<file path="config.mk">
export PLATFORM = asap7
export DESIGN_NAME = control_unit
export DESIGN_NICKNAME = d
export VERILOG_FILES = /design/src/rtl/control_unit.sv
export SDC_FILE = /design/constraint.sdc
export NUM_CORES = 1
export LEC_CHECK = 0
export BUFFER_PORTS_ARGS = -buffer_cell BUFx2_ASAP7_75t_R
export CAP_MARGIN = 20
export CORE_MARGIN = 1.5
export CORE_UTILIZATION = 54
export CORNER = TC
export DETAILED_ROUTE_END_ITERATION = 10
export GPL_TIMING_DRIVEN = 0
export PLACE_DENSITY_LB_ADDON = 0.3
export SLEW_MARGIN = 30
export SYNTH_ARGS = -nofsm -noshare
export SYNTH_HDL_FRONTEND = slang
export SYNTH_SLANG_ARGS = --single-unit
</file>
<file path="constraint.sdc">
# times in ps, capacitances in fF
create_clock -name clk -period 351 [get_ports clk]
set_clock_uncertainty 20 [all_clocks]
set_input_delay 70.2 -clock clk [delete_from_list [all_inputs] [get_ports clk]]
set_output_delay 70.2 -clock clk [all_outputs]
set_load 2 [all_outputs]
</file>
<file path="src/rtl/control_unit.sv">
// rtl/control_unit.sv - multi-cycle fetch/decode/issue sequencer feeding the execution unit
//
// Holds the PC, reads 16-bit instructions from a synchronous instruction
// memory, and presents decoded fields to the EU. JMP, BRZ and HALT are
// resolved here and never issued. Each instruction takes four cycles:
// FETCH -> DECODE -> EXEC -> RETIRE. HALT is terminal until reset.
//
// Ports:
//   clk          rising-edge clock
//   reset        asynchronous, active-high reset
//   imem_addr    instruction memory read address (the PC)
//   imem_data    instruction word, valid one cycle after imem_addr
//   opA_data     register read data for opAAdr, used by BRZ
//   opcode       opcode to the EU, 0 outside EXEC
//   opAAdr       operand A register address (instr[8:6])
//   opBAder      operand B register address (instr[5:3])
//   dest_reg     destination register (instr[11:9])
//   dmem_addr    data memory address for LOAD/STORE (instr[5:0])
//   issue        high only in the EXEC cycle of an EU-bound instruction
//   halted       high while in HALT
//   instr_count  retired-instruction counter, saturating

module control_unit #(
    parameter int         PC_WIDTH = 8,
    parameter logic [3:0] OP_HALT  = 4'hF,
    parameter logic [3:0] OP_JMP   = 4'hE,
    parameter logic [3:0] OP_BRZ   = 4'hD,
    parameter logic [3:0] OP_LOAD  = 4'h4,
    parameter logic [3:0] OP_STORE = 4'h5
) (
    input  logic                clk,
    input  logic                reset,
    output logic [PC_WIDTH-1:0] imem_addr,
    input  logic [15:0]         imem_data,
    input  logic [7:0]          opA_data,
    output logic [3:0]          opcode,
    output logic [2:0]          opAAdr,
    output logic [2:0]          opBAder,
    output logic [2:0]          dest_reg,
    output logic [5:0]          dmem_addr,
    output logic                issue,
    output logic                halted,
    output logic [15:0]         instr_count
);

    typedef enum logic [2:0] {
        S_FETCH,
        S_DECODE,
        S_EXEC,
        S_RETIRE,
        S_HALT
    } state_t;

    state_t              state;
    logic [PC_WIDTH-1:0] pc;
    logic [15:0]         ir;
    logic                take_branch;

    logic [3:0]          ir_op;
    logic [3:0]          fetched_op;
    logic [PC_WIDTH-1:0] target;

    assign ir_op      = ir[15:12];
    assign fetched_op = imem_data[15:12];
    assign target     = PC_WIDTH'(ir[7:0]);

    // The PC register addresses the synchronous memory directly; it only
    // changes in RETIRE, so it is stable across FETCH and DECODE.
    assign imem_addr = pc;

    // Field outputs come straight from the instruction register. They are
    // meaningful only while issue is high; downstream qualifies on issue.
    assign dest_reg  = ir[11:9];
    assign opAAdr    = ir[8:6];
    assign opBAder   = ir[5:3];
    assign dmem_addr = ir[5:0];

    always_ff @(posedge clk or posedge reset) begin
        if (reset) begin
            state       <= S_FETCH;
            pc          <= '0;
            ir          <= '0;
            take_branch <= 1'b0;
            opcode      <= 4'h0;
            issue       <= 1'b0;
            halted      <= 1'b0;
            instr_count <= 16'h0000;
        end else begin
            case (state)
                S_FETCH: begin
                    state <= S_DECODE;
                end

                S_DECODE: begin
                    // Load opcode/issue on this edge so they are valid for
                    // the whole EXEC cycle.
                    ir     <= imem_data;
                    opcode <= fetched_op;
                    issue  <= !(fetched_op == OP_JMP  ||
                                fetched_op == OP_BRZ  ||
                                fetched_op == OP_HALT);
                    state  <= S_EXEC;
                end

                S_EXEC: begin
                    opcode      <= 4'h0;
                    issue       <= 1'b0;
                    // opA_data is the register read for opAAdr during EXEC.
                    take_branch <= (ir_op == OP_BRZ) && (opA_data == 8'h00);
                    state       <= S_RETIRE;
                end

                S_RETIRE: begin
                    if (instr_count != 16'hFFFF) begin
                        instr_count <= instr_count + 16'h0001;
                    end
                    take_branch <= 1'b0;
                    if (ir_op == OP_HALT) begin
                        halted <= 1'b1;
                        state  <= S_HALT;
                    end else begin
                        if (ir_op == OP_JMP || take_branch) begin
                            pc <= target;
                        end else begin
                            pc <= pc + PC_WIDTH'(1);
                        end
                        state <= S_FETCH;
                    end
                end

                S_HALT: begin
                    state <= S_HALT;
                end

                default: begin
                    state <= S_FETCH;
                end
            endcase
        end
    end

endmodule
</file>
# == Word level (Yosys, flattened, before mapping) ==
# Index checks and enable logic that the tools add are counted.
# totals
reg_bits,50
word_cells,40
out_inout_bits,45
# op_classes
bitwise_logic,1
eq_ne,11
add_sub_neg,2
muxes,6
reduce_logical,12
# ops
op,count
"equality test 4 bit, second input constant",6
"adder 16 x 1 -> 16 bit, second input constant",1
"inequality test 16 bit, second input constant",1
case mux 3 bit (5 select lines),1
"adder 8 x 1 -> 8 bit, second input constant",1
zero test 8 bit,1
2-to-1 mux 8 bit,1
case mux 4 bit (2 select lines),1
"equality test 3 x 2 -> 1 bit, second input constant",2
AND reduction 2 bit,3
case mux 1 bit (2 select lines),2
nonzero test 2 bit,2
"equality test 3 x 1 -> 1 bit, second input constant",1
"equality test 3 bit, second input constant",1
zero test 3 bit,1
logical OR 1 bit,3
2-to-1 mux 3 bit,1
logical AND 1 bit,1
zero test 1 bit,1
NOT 1 bit,1

# == Depth between registers and ports, before layout ==
# Gate-level depths: netlist of the first run.
# depth
depth_word,5
mapped_depth,6
depth_no_buf,5

# == Worst setup path before layout of the first run ==
# Ideal clock, no wire load.
# synth_timing
path_type,reg-to-reg
startpoint,reg instr_count[4]
endpoint,reg instr_count[13]
stages_incl_launch_ff,6
setup_slack_ps,38.4
required_ps,304.2
arrival_time_ps,265.9
setup_ps,26.8
path_buffers,0
path_cell_list,DFFASRHQNx1 OR5x1 OR5x1 OR3x1 OR3x1 XNOR2x1
# synth_via
elab_chain_cells,2
elab_cells_between_ends,3
# synth_rtl
item,line_no,rtl
from (decl),43,output logic [15:0] instr_count
from (signal assigned),115,instr_count <= instr_count + 16'h0001;
"parallel branches: the longest is 2 deep, another holds adder 16 x 1 -> 16 bit",n/a,
# Parallel ways; which one is timed is not known.
# A chain may end at the register's enable or synchronous reset.

# == Worst setup path in the final report of the first run ==
# layout_timing
startpoint,reg instr_count[1]
endpoint,reg instr_count[13]
# Same word-level chain as after synthesis.

==> flow_summary.yaml, run 1 <==
run_status:
  run_status: "finished, final reports clean"
setup_path:
  worstPathArrival_ps: 350
  cp_max_fo: 6
  setup.worst_path.start: "instr_count[1]"
  critical_path_class: "reg2reg"
  worstSetupStartpointType: "flip-flop"
  register_to_register_setup_slack_ps: 20
  worstReg2RegStart: "instr_count[1]"
  setup.worst_path.end_class: "flip-flop"
  worst_path_required_ps: 370
timing:
  final.period_utilization_pct: 94.38
  timing_worst_slew_pin_value_ps: 64.88
  finalSetupTns_ps: 0
  timing.final.hold_violations: 0
  final_report_setup_violation_count: 0
  final.hold.worst_slack_ps: 7.441
  max_clock_freq_ghz: 3.019
  period_needed_ps: 331.3
  report.final.slew_viol_count: 0
  rsz0062_at_grt: "no"
  timing.slew.headroom_pct: 79.73
  postLayoutSetupSlackWorst_ps: 19.74
power:
  leakage_nw: 32.98
  max-vdd-ir-drop_mv: 4.891
  cell_area_power_density_nw_per_um2: 16810
floorplan:
  floorplan.core_area_um2: 67.36
  die_width_um: 11.37
  placementRows: 30
  ioPinCount: 71
  fp.dieH_um: 11.37
  dieArea_um2: 129.2
  floorplan.initialDensity_pct: 56.10
placement:
  dpl.hpwl_um: 615.3
  dp.cells: 446
  placement.io_buffers: 70
  dp_slack_ps: 23.84
  gp_congestion: 0.5469
grt:
  grt_pass1_vias: 2614
  overflow: 0
  track_usage_pct: 7.408
  maximum_number_of_pins_on_one_net_before_global_route_repair: 23
  grt_first_pass_wirelength_um: 1224
synthesis:
  ys_seq_area_share_pct: 50.15
  synth_cell_types: 28
  syn-mean-instance-area_um2: 0.1426
  synthCells: 265
  synthesis.area_um2: 37.79
  ys_warn_count: 1
  synth-seq-cells: 50
finish:
  syn2layout_area_growth_pct: 27.20
  antenna-diode-count: 0
  finalNonFillerCells: 454
  final_util_pct: 71.36
  finalNetCount: 420
  layout_commonest_cell: "BUFx2_ASAP7_75t_R"
  fillerInstances: 386
  layout.cells.most_common_list: "96 x BUFx2_ASAP7_75t_R, 50 x DFFASRHQNx1_ASAP7_75t_R, 50 x TIEHIx1_ASAP7_75t_R"
  drive_gt1_share_pct: 39.09
detailed_routing:
  finalWirelength_um: 763
  drt-initial-drc-count: 74
  drt.antenna.violating_nets: 0
  drc_errors: 0
  drt_first_pass_iters: 3
  wl_per_cell_um: 1.681
  vias: 2779
  detail_route.vias_per_cell: 6.121
cts:
  deepest_clock_path_buffer_count: 2
  clkTransAtPathRegs_ps: 43
  worstSkewPairLatency_ps: 56
  tritoncts: "done"
  cts_made_buffers: 5
  clock_sinks: 50
  number_of_levels_in_the_clock_h_tree: 2
  cts_setup_buffers: 0
  cts.root.buffer_cell: "BUFx2_ASAP7_75t_R"
min_path:
  holdCritPathClass: "in2async"
run:
  maxCapViolCount: 0
-- cells by family (layout without fill, tap and decap cells) --
logic type	count (synthesis)	count (layout)	share of synthesized area, %
DFF	50	50	50.15
and+or+nand+nor	76	76	18.63
xor gates and xnor gates	9	9	3.858
AOI/OAI and AO/OA	59	59	17.59
buffers and inverters	70	150	9.645
other	1	50	0.1157
-- layout make-up --
class	instances	area, um^2	share of cell area, %
Sequential cell	50	18.95	39.43
Multi-Input combinational cell	144	15.15	31.51
Timing Repair Buffer	73	5.759	11.98
Inverter	50	2.202	4.580
Tie cell	50	2.187	4.550
Tap cell	60	1.750	3.640
Buffer	20	1.458	3.033
Clock buffer	6	0.5395	1.122
Clock inverter	1	0.07290	0.1517
-- per-layer routing --
metal,GRT usage [%],routed length (um),vias up
M1,-,-,1065
M2,15.30,264,1497
M3,14.91,372,179
M4,4.286,98,38
M5,1.772,28,0
M6,0,0,0
M7,0,0,-
-- critical path, cell delays in order (launching register included) --
cell and delay (ps):
DFFASRHQNx1_ASAP7_75t_R 86, OR5x1_ASAP7_75t_R 55, OR5x1_ASAP7_75t_R 64, OR3x1_ASAP7_75t_R 40, OR3x1_ASAP7_75t_R 35, XNOR2x1_ASAP7_75t_R 13
-- cell usage after synthesis --
library cell | count | area, um^2
NOR2x1_ASAP7_75t_R | 8 | 0.6998
AOI21x1_ASAP7_75t_R | 1 | 0.1166
OR2x4_ASAP7_75t_R | 1 | 0.1166
AND2x2_ASAP7_75t_R | 2 | 0.1750
XNOR2x2_ASAP7_75t_R | 7 | 1.123
NAND2x1_ASAP7_75t_R | 9 | 0.7873
AO31x2_ASAP7_75t_R | 1 | 0.2333
OA211x2_ASAP7_75t_R | 2 | 0.2333
XOR2x2_ASAP7_75t_R | 1 | 0.1604
OR2x2_ASAP7_75t_R | 18 | 1.575
NOR3x1_ASAP7_75t_R | 1 | 0.1604
OAI22x1_ASAP7_75t_R | 2 | 0.2916
AO32x1_ASAP7_75t_R | 2 | 0.2333
OR4x1_ASAP7_75t_R | 8 | 0.8165
BUFx2_ASAP7_75t_R | 20 | 1.458
DFFASRHQNx1_ASAP7_75t_R | 50 | 18.95
OR3x1_ASAP7_75t_R | 20 | 1.750
INVx1_ASAP7_75t_R | 50 | 2.187
TIEHIx1_ASAP7_75t_R | 1 | 0.04374
AO22x1_ASAP7_75t_R | 9 | 1.181
OR5x1_ASAP7_75t_R | 5 | 0.5832
OAI21x1_ASAP7_75t_R | 11 | 1.283
AOI22x1_ASAP7_75t_R | 1 | 0.1458
AND4x1_ASAP7_75t_R | 2 | 0.2041
AND3x1_ASAP7_75t_R | 2 | 0.1750
AO21x1_ASAP7_75t_R | 9 | 0.7873
OA21x2_ASAP7_75t_R | 21 | 2.143
XNOR2x1_ASAP7_75t_R | 1 | 0.1750
-- sequential cells by signal, summed over array words and instances, names as in the netlist --
register	cells
instr_count	16
ir	16
imem_addr	8
opcode	4
state	3
halted	1
issue	1
take_branch	1
-- through the flow --
stage	area (um^2)	total power (W)
4_1_cts	48.07	0.0008115
6_report	48.07	0.0008079
3_3_place_gp	46.79	0.0007273
5_1_grt	48.07	0.0008403
3_5_place_dp	47.39	0.0007384
2_1_floorplan	39.93	0.0006293
-- worst paths after layout --
| path | cells past startpoint | to |
|---|---|---|
| min | 3 | instr_count[2] |
| max reg2reg | 5 | instr_count[13] |
| max | 5 | instr_count[13] |
| min reg2reg | 1 | halted |
| min in group clk | 3 | take_branch |
| max in group asynchronous | 5 | issue |
-- where the power goes --
part	switching, W	internal (W)	total [W]
sequential	0.0000605	0.000243	0.000303
clock	0.0000514	0.0000254	0.0000768
combinational	0.000211	0.000217	0.000428
total	0.000323	0.000485	0.000808
-- what timing repair did --
item | 4_1_cts | 5_1_grt
hold buffers | 1 | 0
resized for setup | 0 | 0
endpoints found under the hold margin | 7 | 0
(Power assumes the default switching activity.)
==> inputs of run 2 (changes only) <==
--- a/config.mk
+++ b/config.mk
@@ -8,11 +8,11 @@
 export BUFFER_PORTS_ARGS = -buffer_cell BUFx2_ASAP7_75t_R
 export CAP_MARGIN = 20
 export CORE_MARGIN = 1.5
-export CORE_UTILIZATION = 54
+export CORE_UTILIZATION = 40
 export CORNER = TC
 export DETAILED_ROUTE_END_ITERATION = 10
 export GPL_TIMING_DRIVEN = 0
-export PLACE_DENSITY_LB_ADDON = 0.3
+export PLACE_DENSITY = 0.66
 export SLEW_MARGIN = 30
 export SYNTH_ARGS = -nofsm -noshare
 export SYNTH_HDL_FRONTEND = slang
==> constraint.sdc (replaced) <==
# times in ps, capacitances in fF
create_clock -name clk -period 351 [get_ports clk]
set_clock_uncertainty 20 [all_clocks]
set_input_delay 17.55 -clock clk [delete_from_list [all_inputs] [get_ports clk]]
set_output_delay 17.55 -clock clk [all_outputs]
set_load 2 [all_outputs]
==> run 2 against run 1 <==
  * Worst hold slack worse by 3.2 ps
  * Clock-buffer cell count is 1 higher
  * First-iteration DRC count is 2.7% higher
  * Core utilization is 15 points lower
  * Wire length is 6.3% higher
  * Sequential share of layout area is 2.9 points lower
  * Register-to-register slack hardly changed
  * Via count is 7.6% higher
  * Combinational power is 4% higher
  * Non-clock buffer count is 50 higher
  * Flip-flop and latch count stayed put
  * Cell area is 7.8% higher
==> flow_summary.yaml, run 2 (synthesized netlist as in run 1, its figures left out) <==
detailed_routing:
  finalWirelength_um: 811
  wl_m2_um: 301
  drc_errors: 0
  detail_route.vias_per_cell: 5.819
  drt_first_pass_iters: 2
  dr_wl_m4_um: 68
  vias: 2991
  drt.antenna.violating_nets: 0
  wl_per_cell_um: 1.578
  m3_length_um: 391
  drt-initial-drc-count: 76
timing:
  period_needed_ps: 332.1
  final_report_setup_violation_count: 0
  postLayoutSetupSlackWorst_ps: 18.86
  timing.final.hold_violations: 0
  rsz0062_at_grt: "no"
  final.period_utilization_pct: 94.63
  timing_worst_slew_pin_value_ps: 65.20
  timing.slew.headroom_pct: 79.63
  report.final.slew_viol_count: 0
  max_clock_freq_ghz: 3.011
  finalSetupTns_ps: 0
finish:
  sequential_standard_cell_area_um2: 18.95
  antenna-diode-count: 0
  multi_input_comb_area_um2: 15.15
  layout.cells.most_common_list: "148 x BUFx2_ASAP7_75t_R, 50 x DFFASRHQNx1_ASAP7_75t_R, 50 x TIEHIx1_ASAP7_75t_R"
  drive_gt1_share_pct: 45.95
  layout_commonest_cell: "BUFx2_ASAP7_75t_R"
  syn2layout_area_growth_pct: 37.12
  finalNetCount: 470
  fillerInstances: 525
  finalNonFillerCells: 514
cts:
  cts_setup_buffers: 0
  cts.root.buffer_cell: "BUFx2_ASAP7_75t_R"
  tritoncts: "done"
  ctsResizeCount: 0
  cts_made_buffers: 5
  number_of_levels_in_the_clock_h_tree: 2
  clkTransAtPathRegs_ps: 40
  worstSkewPairLatency_ps: 55
  cts_hold_repair.buffers: 51
  clock_sinks: 50
  deepest_clock_path_buffer_count: 2
min_path:
  holdCritPathClass: "in2reg"
power:
  max-vdd-ir-drop_mv: 5.816
  cell_area_power_density_nw_per_um2: 15760
  design_power_total_w: 0.0008164
  leakage_nw: 36.37
setup_path:
  worst_path_required_ps: 369
  critical_path_class: "reg2reg"
  cp_max_fo: 6
  critical_path_buf_inv_count: 0
  setup.worst_path.end_class: "flip-flop"
  crit_path_top_delay_cell: "DFFASRHQNx1_ASAP7_75t_R"
  worstPathArrival_ps: 350
  cp_cell_sequence: "OR5x1, OR5x1, OR3x1, OR3x1, XNOR2x1"
  worstSetupStartpointType: "flip-flop"
  timing.critical_path.slowest_cell_delay_ps: 85
  worst_path_dominant_cell_family: "simple AND/OR/NAND/NOR gates"
  register_to_register_setup_slack_ps: 19
grt:
  grt_first_pass_wirelength_um: 1354
  overflow: 0
  track_usage_pct: 6.220
  grt_pass1_vias: 2900
  maximum_number_of_pins_on_one_net_before_global_route_repair: 20
placement:
  dp.cells: 456
  gp_congestion: 0.5208
  dp_slack_ps: 23.83
  dpl.hpwl_um: 617.8
  placement.io_buffers: 70
floorplan:
  dieArea_um2: 161.8
  placementRows: 35
  ioPinCount: 71
  die_width_um: 12.72
  fp.dieH_um: 12.72
  floorplan.initialDensity_pct: 41.37
  floorplan.core_area_um2: 91.34
run_status:
  run_status: "finished, final reports clean"
run:
  maxCapViolCount: 0
-- run 2: cell types whose count changed in the layout (fill, tap and decap cells not counted) --
cell	before	now
BUFx2_ASAP7_75t_R	96	148
BUFx12_ASAP7_75t_R	0	1
BUFx16f_ASAP7_75t_R	1	0
BUFx8_ASAP7_75t_R	1	0
INVx3_ASAP7_75t_R	1	0
-- run 2: worst reg2reg max path: stages, from the launching register on --
cell	delay [ps]
DFFASRHQNx1_ASAP7_75t_R	85
OR5x1_ASAP7_75t_R	54
OR5x1_ASAP7_75t_R	65
OR3x1_ASAP7_75t_R	41
OR3x1_ASAP7_75t_R	36
XNOR2x1_ASAP7_75t_R	14
-- run 2: power breakdown --
part | leakage, nW | internal, W | switching (W)
registers | 8.50 | 0.000243 | 0.0000574
logic | 27.4 | 0.000230 | 0.000217
clock network | 0.477 | 0.0000202 | 0.0000491
total | 36.4 | 0.000493 | 0.000323
-- run 2: final timing paths --
| kind | cells after the start | to | startpoint |
|---|---|---|---|
| max | 5 | instr_count[13] | instr_count[1] |
| min | 5 | issue | imem_data[13] |
| max reg2reg | 5 | instr_count[13] | instr_count[1] |
| min reg2reg | 1 | halted | halted |
| max in group asynchronous | 6 | ir[3] | reset |
| min in group asynchronous | 6 | instr_count[12] | reset |
-- run 2: area by class of cell --
class / instances / area share, %
Sequential cell: 50 / 36.58
Tap cell: 70 / 3.939
Inverter: 50 / 4.249
Timing Repair Buffer: 123 / 17.98
Tie cell: 50 / 4.221
Clock buffer: 7 / 0.9848
Multi-Input combinational cell: 144 / 29.23
Buffer: 20 / 2.814
-- run 2: stage by stage --
stage / hold WS (ps) / utilization (%) / instance area (um^2)
final: 4.241 / 56.73 / 51.82
after global routing: 2.312 / 56.73 / 51.82
after CTS: 1.403 / 56.73 / 51.82
after detailed placement: 16.46 / 52.10 / 47.59
after global placement: 26.16 / 51.54 / 47.08
after floorplan: 6.317 / - / 39.93
-- run 2: routing by layer --
layer | share of wire (%) | track usage [%]
M4 | 8.4 | 1.896
M3 | 48 | 12.49
M2 | 37 | 13.55
M7 | 0 | 0
M5 | 6.0 | 2.524
M6 | 0 | 0
==> inputs of run 3 (changes only) <==
--- a/config.mk
+++ b/config.mk
@@ -12,7 +12,7 @@
 export CORNER = TC
 export DETAILED_ROUTE_END_ITERATION = 10
 export GPL_TIMING_DRIVEN = 0
-export PLACE_DENSITY = 0.66
+export PLACE_DENSITY = 0.68
 export SLEW_MARGIN = 30
 export SYNTH_ARGS = -nofsm -noshare
 export SYNTH_HDL_FRONTEND = slang
==> constraint.sdc (replaced) <==
# times in ps, capacitances in fF
create_clock -name clk -period 280 [get_ports clk]
set_clock_uncertainty 20 [all_clocks]
set_input_delay 56 -clock clk [delete_from_list [all_inputs] [get_ports clk]]
set_output_delay 56 -clock clk [all_outputs]
set_load 2 [all_outputs]
==> run 3 against run 2 <==
  * The flow now finishes with violations (negative setup slack)
  * Wire length up 1.2%
  * Via count fell by 1.5%
  * Global-route usage barely moved
  * Total power up 33%
  * Critical path depth up 1
  * Die area unchanged
  * Worst setup slack worse by 35 ps
  * Clock-buffer cell count increased by 1
  * Cell count fell by 1.8%
  * Critical endpoint is now instr_count[14]
  * Largest cell class unchanged
  * Largest power group unchanged
==> flow_summary.yaml, run 3 (synthesized netlist as in run 1, its figures left out) <==
run_status:
  run_status: "complete, but fails checks"
  failed_checks: "negative setup slack"
cts:
  clkTransAtPathRegs_ps: 44
  cts.root.buffer_cell: "BUFx2_ASAP7_75t_R"
  deepest_clock_path_buffer_count: 2
  clock_sinks: 50
  tritoncts: "done"
  worstSkewPairLatency_ps: 56
  cts_made_buffers: 5
  number_of_levels_in_the_clock_h_tree: 2
finish:
  layout_commonest_cell: "BUFx2_ASAP7_75t_R"
  drive_gt1_share_pct: 45.75
  multi_input_comb_area_um2: 15.41
  fillerInstances: 522
  layout.cells.most_common_list: "102 x BUFx2_ASAP7_75t_R, 50 x DFFASRHQNx1_ASAP7_75t_R, 50 x TIEHIx1_ASAP7_75t_R"
  sequential_standard_cell_area_um2: 18.95
  syn2layout_area_growth_pct: 38.00
  finalNetCount: 460
  finalNonFillerCells: 505
  antenna-diode-count: 0
setup_path:
  critical_path_class: "reg2reg"
  worstPathArrival_ps: 319
  cp_max_fo: 4
  setup.worst_path.end_class: "flip-flop"
  worstSetupStartpointType: "flip-flop"
  worst_path_required_ps: 302
timing:
  report.final.slew_viol_count: 0
  timing_worst_slew_pin_value_ps: 84.08
  finalSetupTns_ps: -98.33
  final.period_utilization_pct: 105.9
  rsz0062_at_grt: "yes"
  final_report_setup_violation_count: 8
  postLayoutSetupSlackWorst_ps: -16.61
  period_needed_ps: 296.6
  max_clock_freq_ghz: 3.371
  timing.slew.headroom_pct: 73.73
  timing.final.hold_violations: 0
placement:
  placement.io_buffers: 70
  dp_slack_ps: -42.61
  gp_congestion: 0.5130
  dp.cells: 456
  dpl.hpwl_um: 622.7
detailed_routing:
  detail_route.vias_per_cell: 5.834
  drt.antenna.violating_nets: 0
  drt-initial-drc-count: 41
  drt_first_pass_iters: 3
  finalWirelength_um: 821
  wl_per_cell_um: 1.626
  drc_errors: 0
  vias: 2946
power:
  cell_area_power_density_nw_per_um2: 20800
  max-vdd-ir-drop_mv: 4.939
  p_switching_w: 0.0004139
  cellInternalPower_w: 0.0006708
  seq_power_share_pct: 32.4
  leakage_nw: 39.48
  switching_share_pct: 38.16
  clock_power_share_pct: 10.4
  combinationalPowerShare_pct: 57.2
grt:
  busiest_layer: "M2"
  grtUsagem4_pct: 1.653
  maximum_number_of_pins_on_one_net_before_global_route_repair: 22
  grt_pass1_vias: 2797
  track_usage_pct: 6.203
  grt_util_m3_pct: 12.62
  overflow: 0
  gr-usage-m2_pct: 13.35
  grt_first_pass_wirelength_um: 1331
min_path:
  holdCritPathClass: "in2async"
floorplan:
  dieArea_um2: 161.8
  ioPinCount: 71
  floorplan.core_area_um2: 91.34
  fp.dieH_um: 12.72
  die_width_um: 12.72
  placementRows: 35
  floorplan.initialDensity_pct: 41.37
run:
  maxCapViolCount: 0
## run 3: what timing repair did
| item | in CTS | in global routing |
|---|---|---|
| gates resized for setup | 3 | 1 |
| endpoints found under the setup margin | 15 | 20 |
| hold endpoints to repair | 24 | 0 |
| pin swaps | 5 | 8 |
| hold buffers | 7 | 0 |
| setup buffers | 25 | 9 |
## run 3: per-layer routing
layer | part of all wire [%] | routed length [um]
M4 | 6.0 | 49
M2 | 38 | 308
M7 | 0 | 0
M5 | 6.9 | 57
M3 | 50 | 407
M6 | 0 | 0
## run 3: area by class of cell
type,count,share of cell area [%]
sequential,50,36.34
tap,70,3.914
multi-input combinational,144,29.55
timing repair buffer,113,17.36
tie,50,4.193
buffer,20,2.824
clock buffer,8,1.566
inverter,50,4.249
## run 3: per-stage QoR
stage	util [%]	hold slack (ps)	area, um^2	total power (W)
finish	57.10	2.836	52.15	0.001085
floorplan	-	33.73	39.96	0.0007903
global placement	51.57	36.17	47.11	0.0009190
detailed placement	52.04	36.57	47.53	0.0009237
CTS	56.03	4.920	51.18	0.001082
global route	57.10	2.222	52.15	0.001133
## run 3: path summary, 6_finish.rpt
kind	to	slack, ps	depth (start not counted)	from
setup / recovery	instr_count[14]	-17	6	instr_count[0]
hold / removal	imem_addr[1]	3	3	reset
setup reg to reg	instr_count[14]	-17	6	instr_count[0]
hold reg to reg	halted	34	1	halted
max in group asynchronous	instr_count[3]	141	5	reset
min in group clk	ir[7]	7	3	imem_data[7]
## run 3: worst max-delay path: stages, from the launching register on
cell and delay, ps:
DFFASRHQNx1_ASAP7_75t_R 69, OR5x1_ASAP7_75t_R 54, OR5x1_ASAP7_75t_R 51, BUFx3_ASAP7_75t_R 26
OR2x6_ASAP7_75t_R 27, OAI21x1_ASAP7_75t_R 12, OA21x2_ASAP7_75t_R 22
## run 3: power by group through the flow
stage,sequential [W],clock (W),combinational (W)
6_report,0.000352,0.000113,0.000620
5_1_grt,0.000356,0.000122,0.000655
4_1_cts,0.000354,0.000115,0.000614
3_5_place_dp,0.000385,0,0.000538
3_3_place_gp,0.000385,0,0.000534
2_1_floorplan,0.000375,0,0.000415
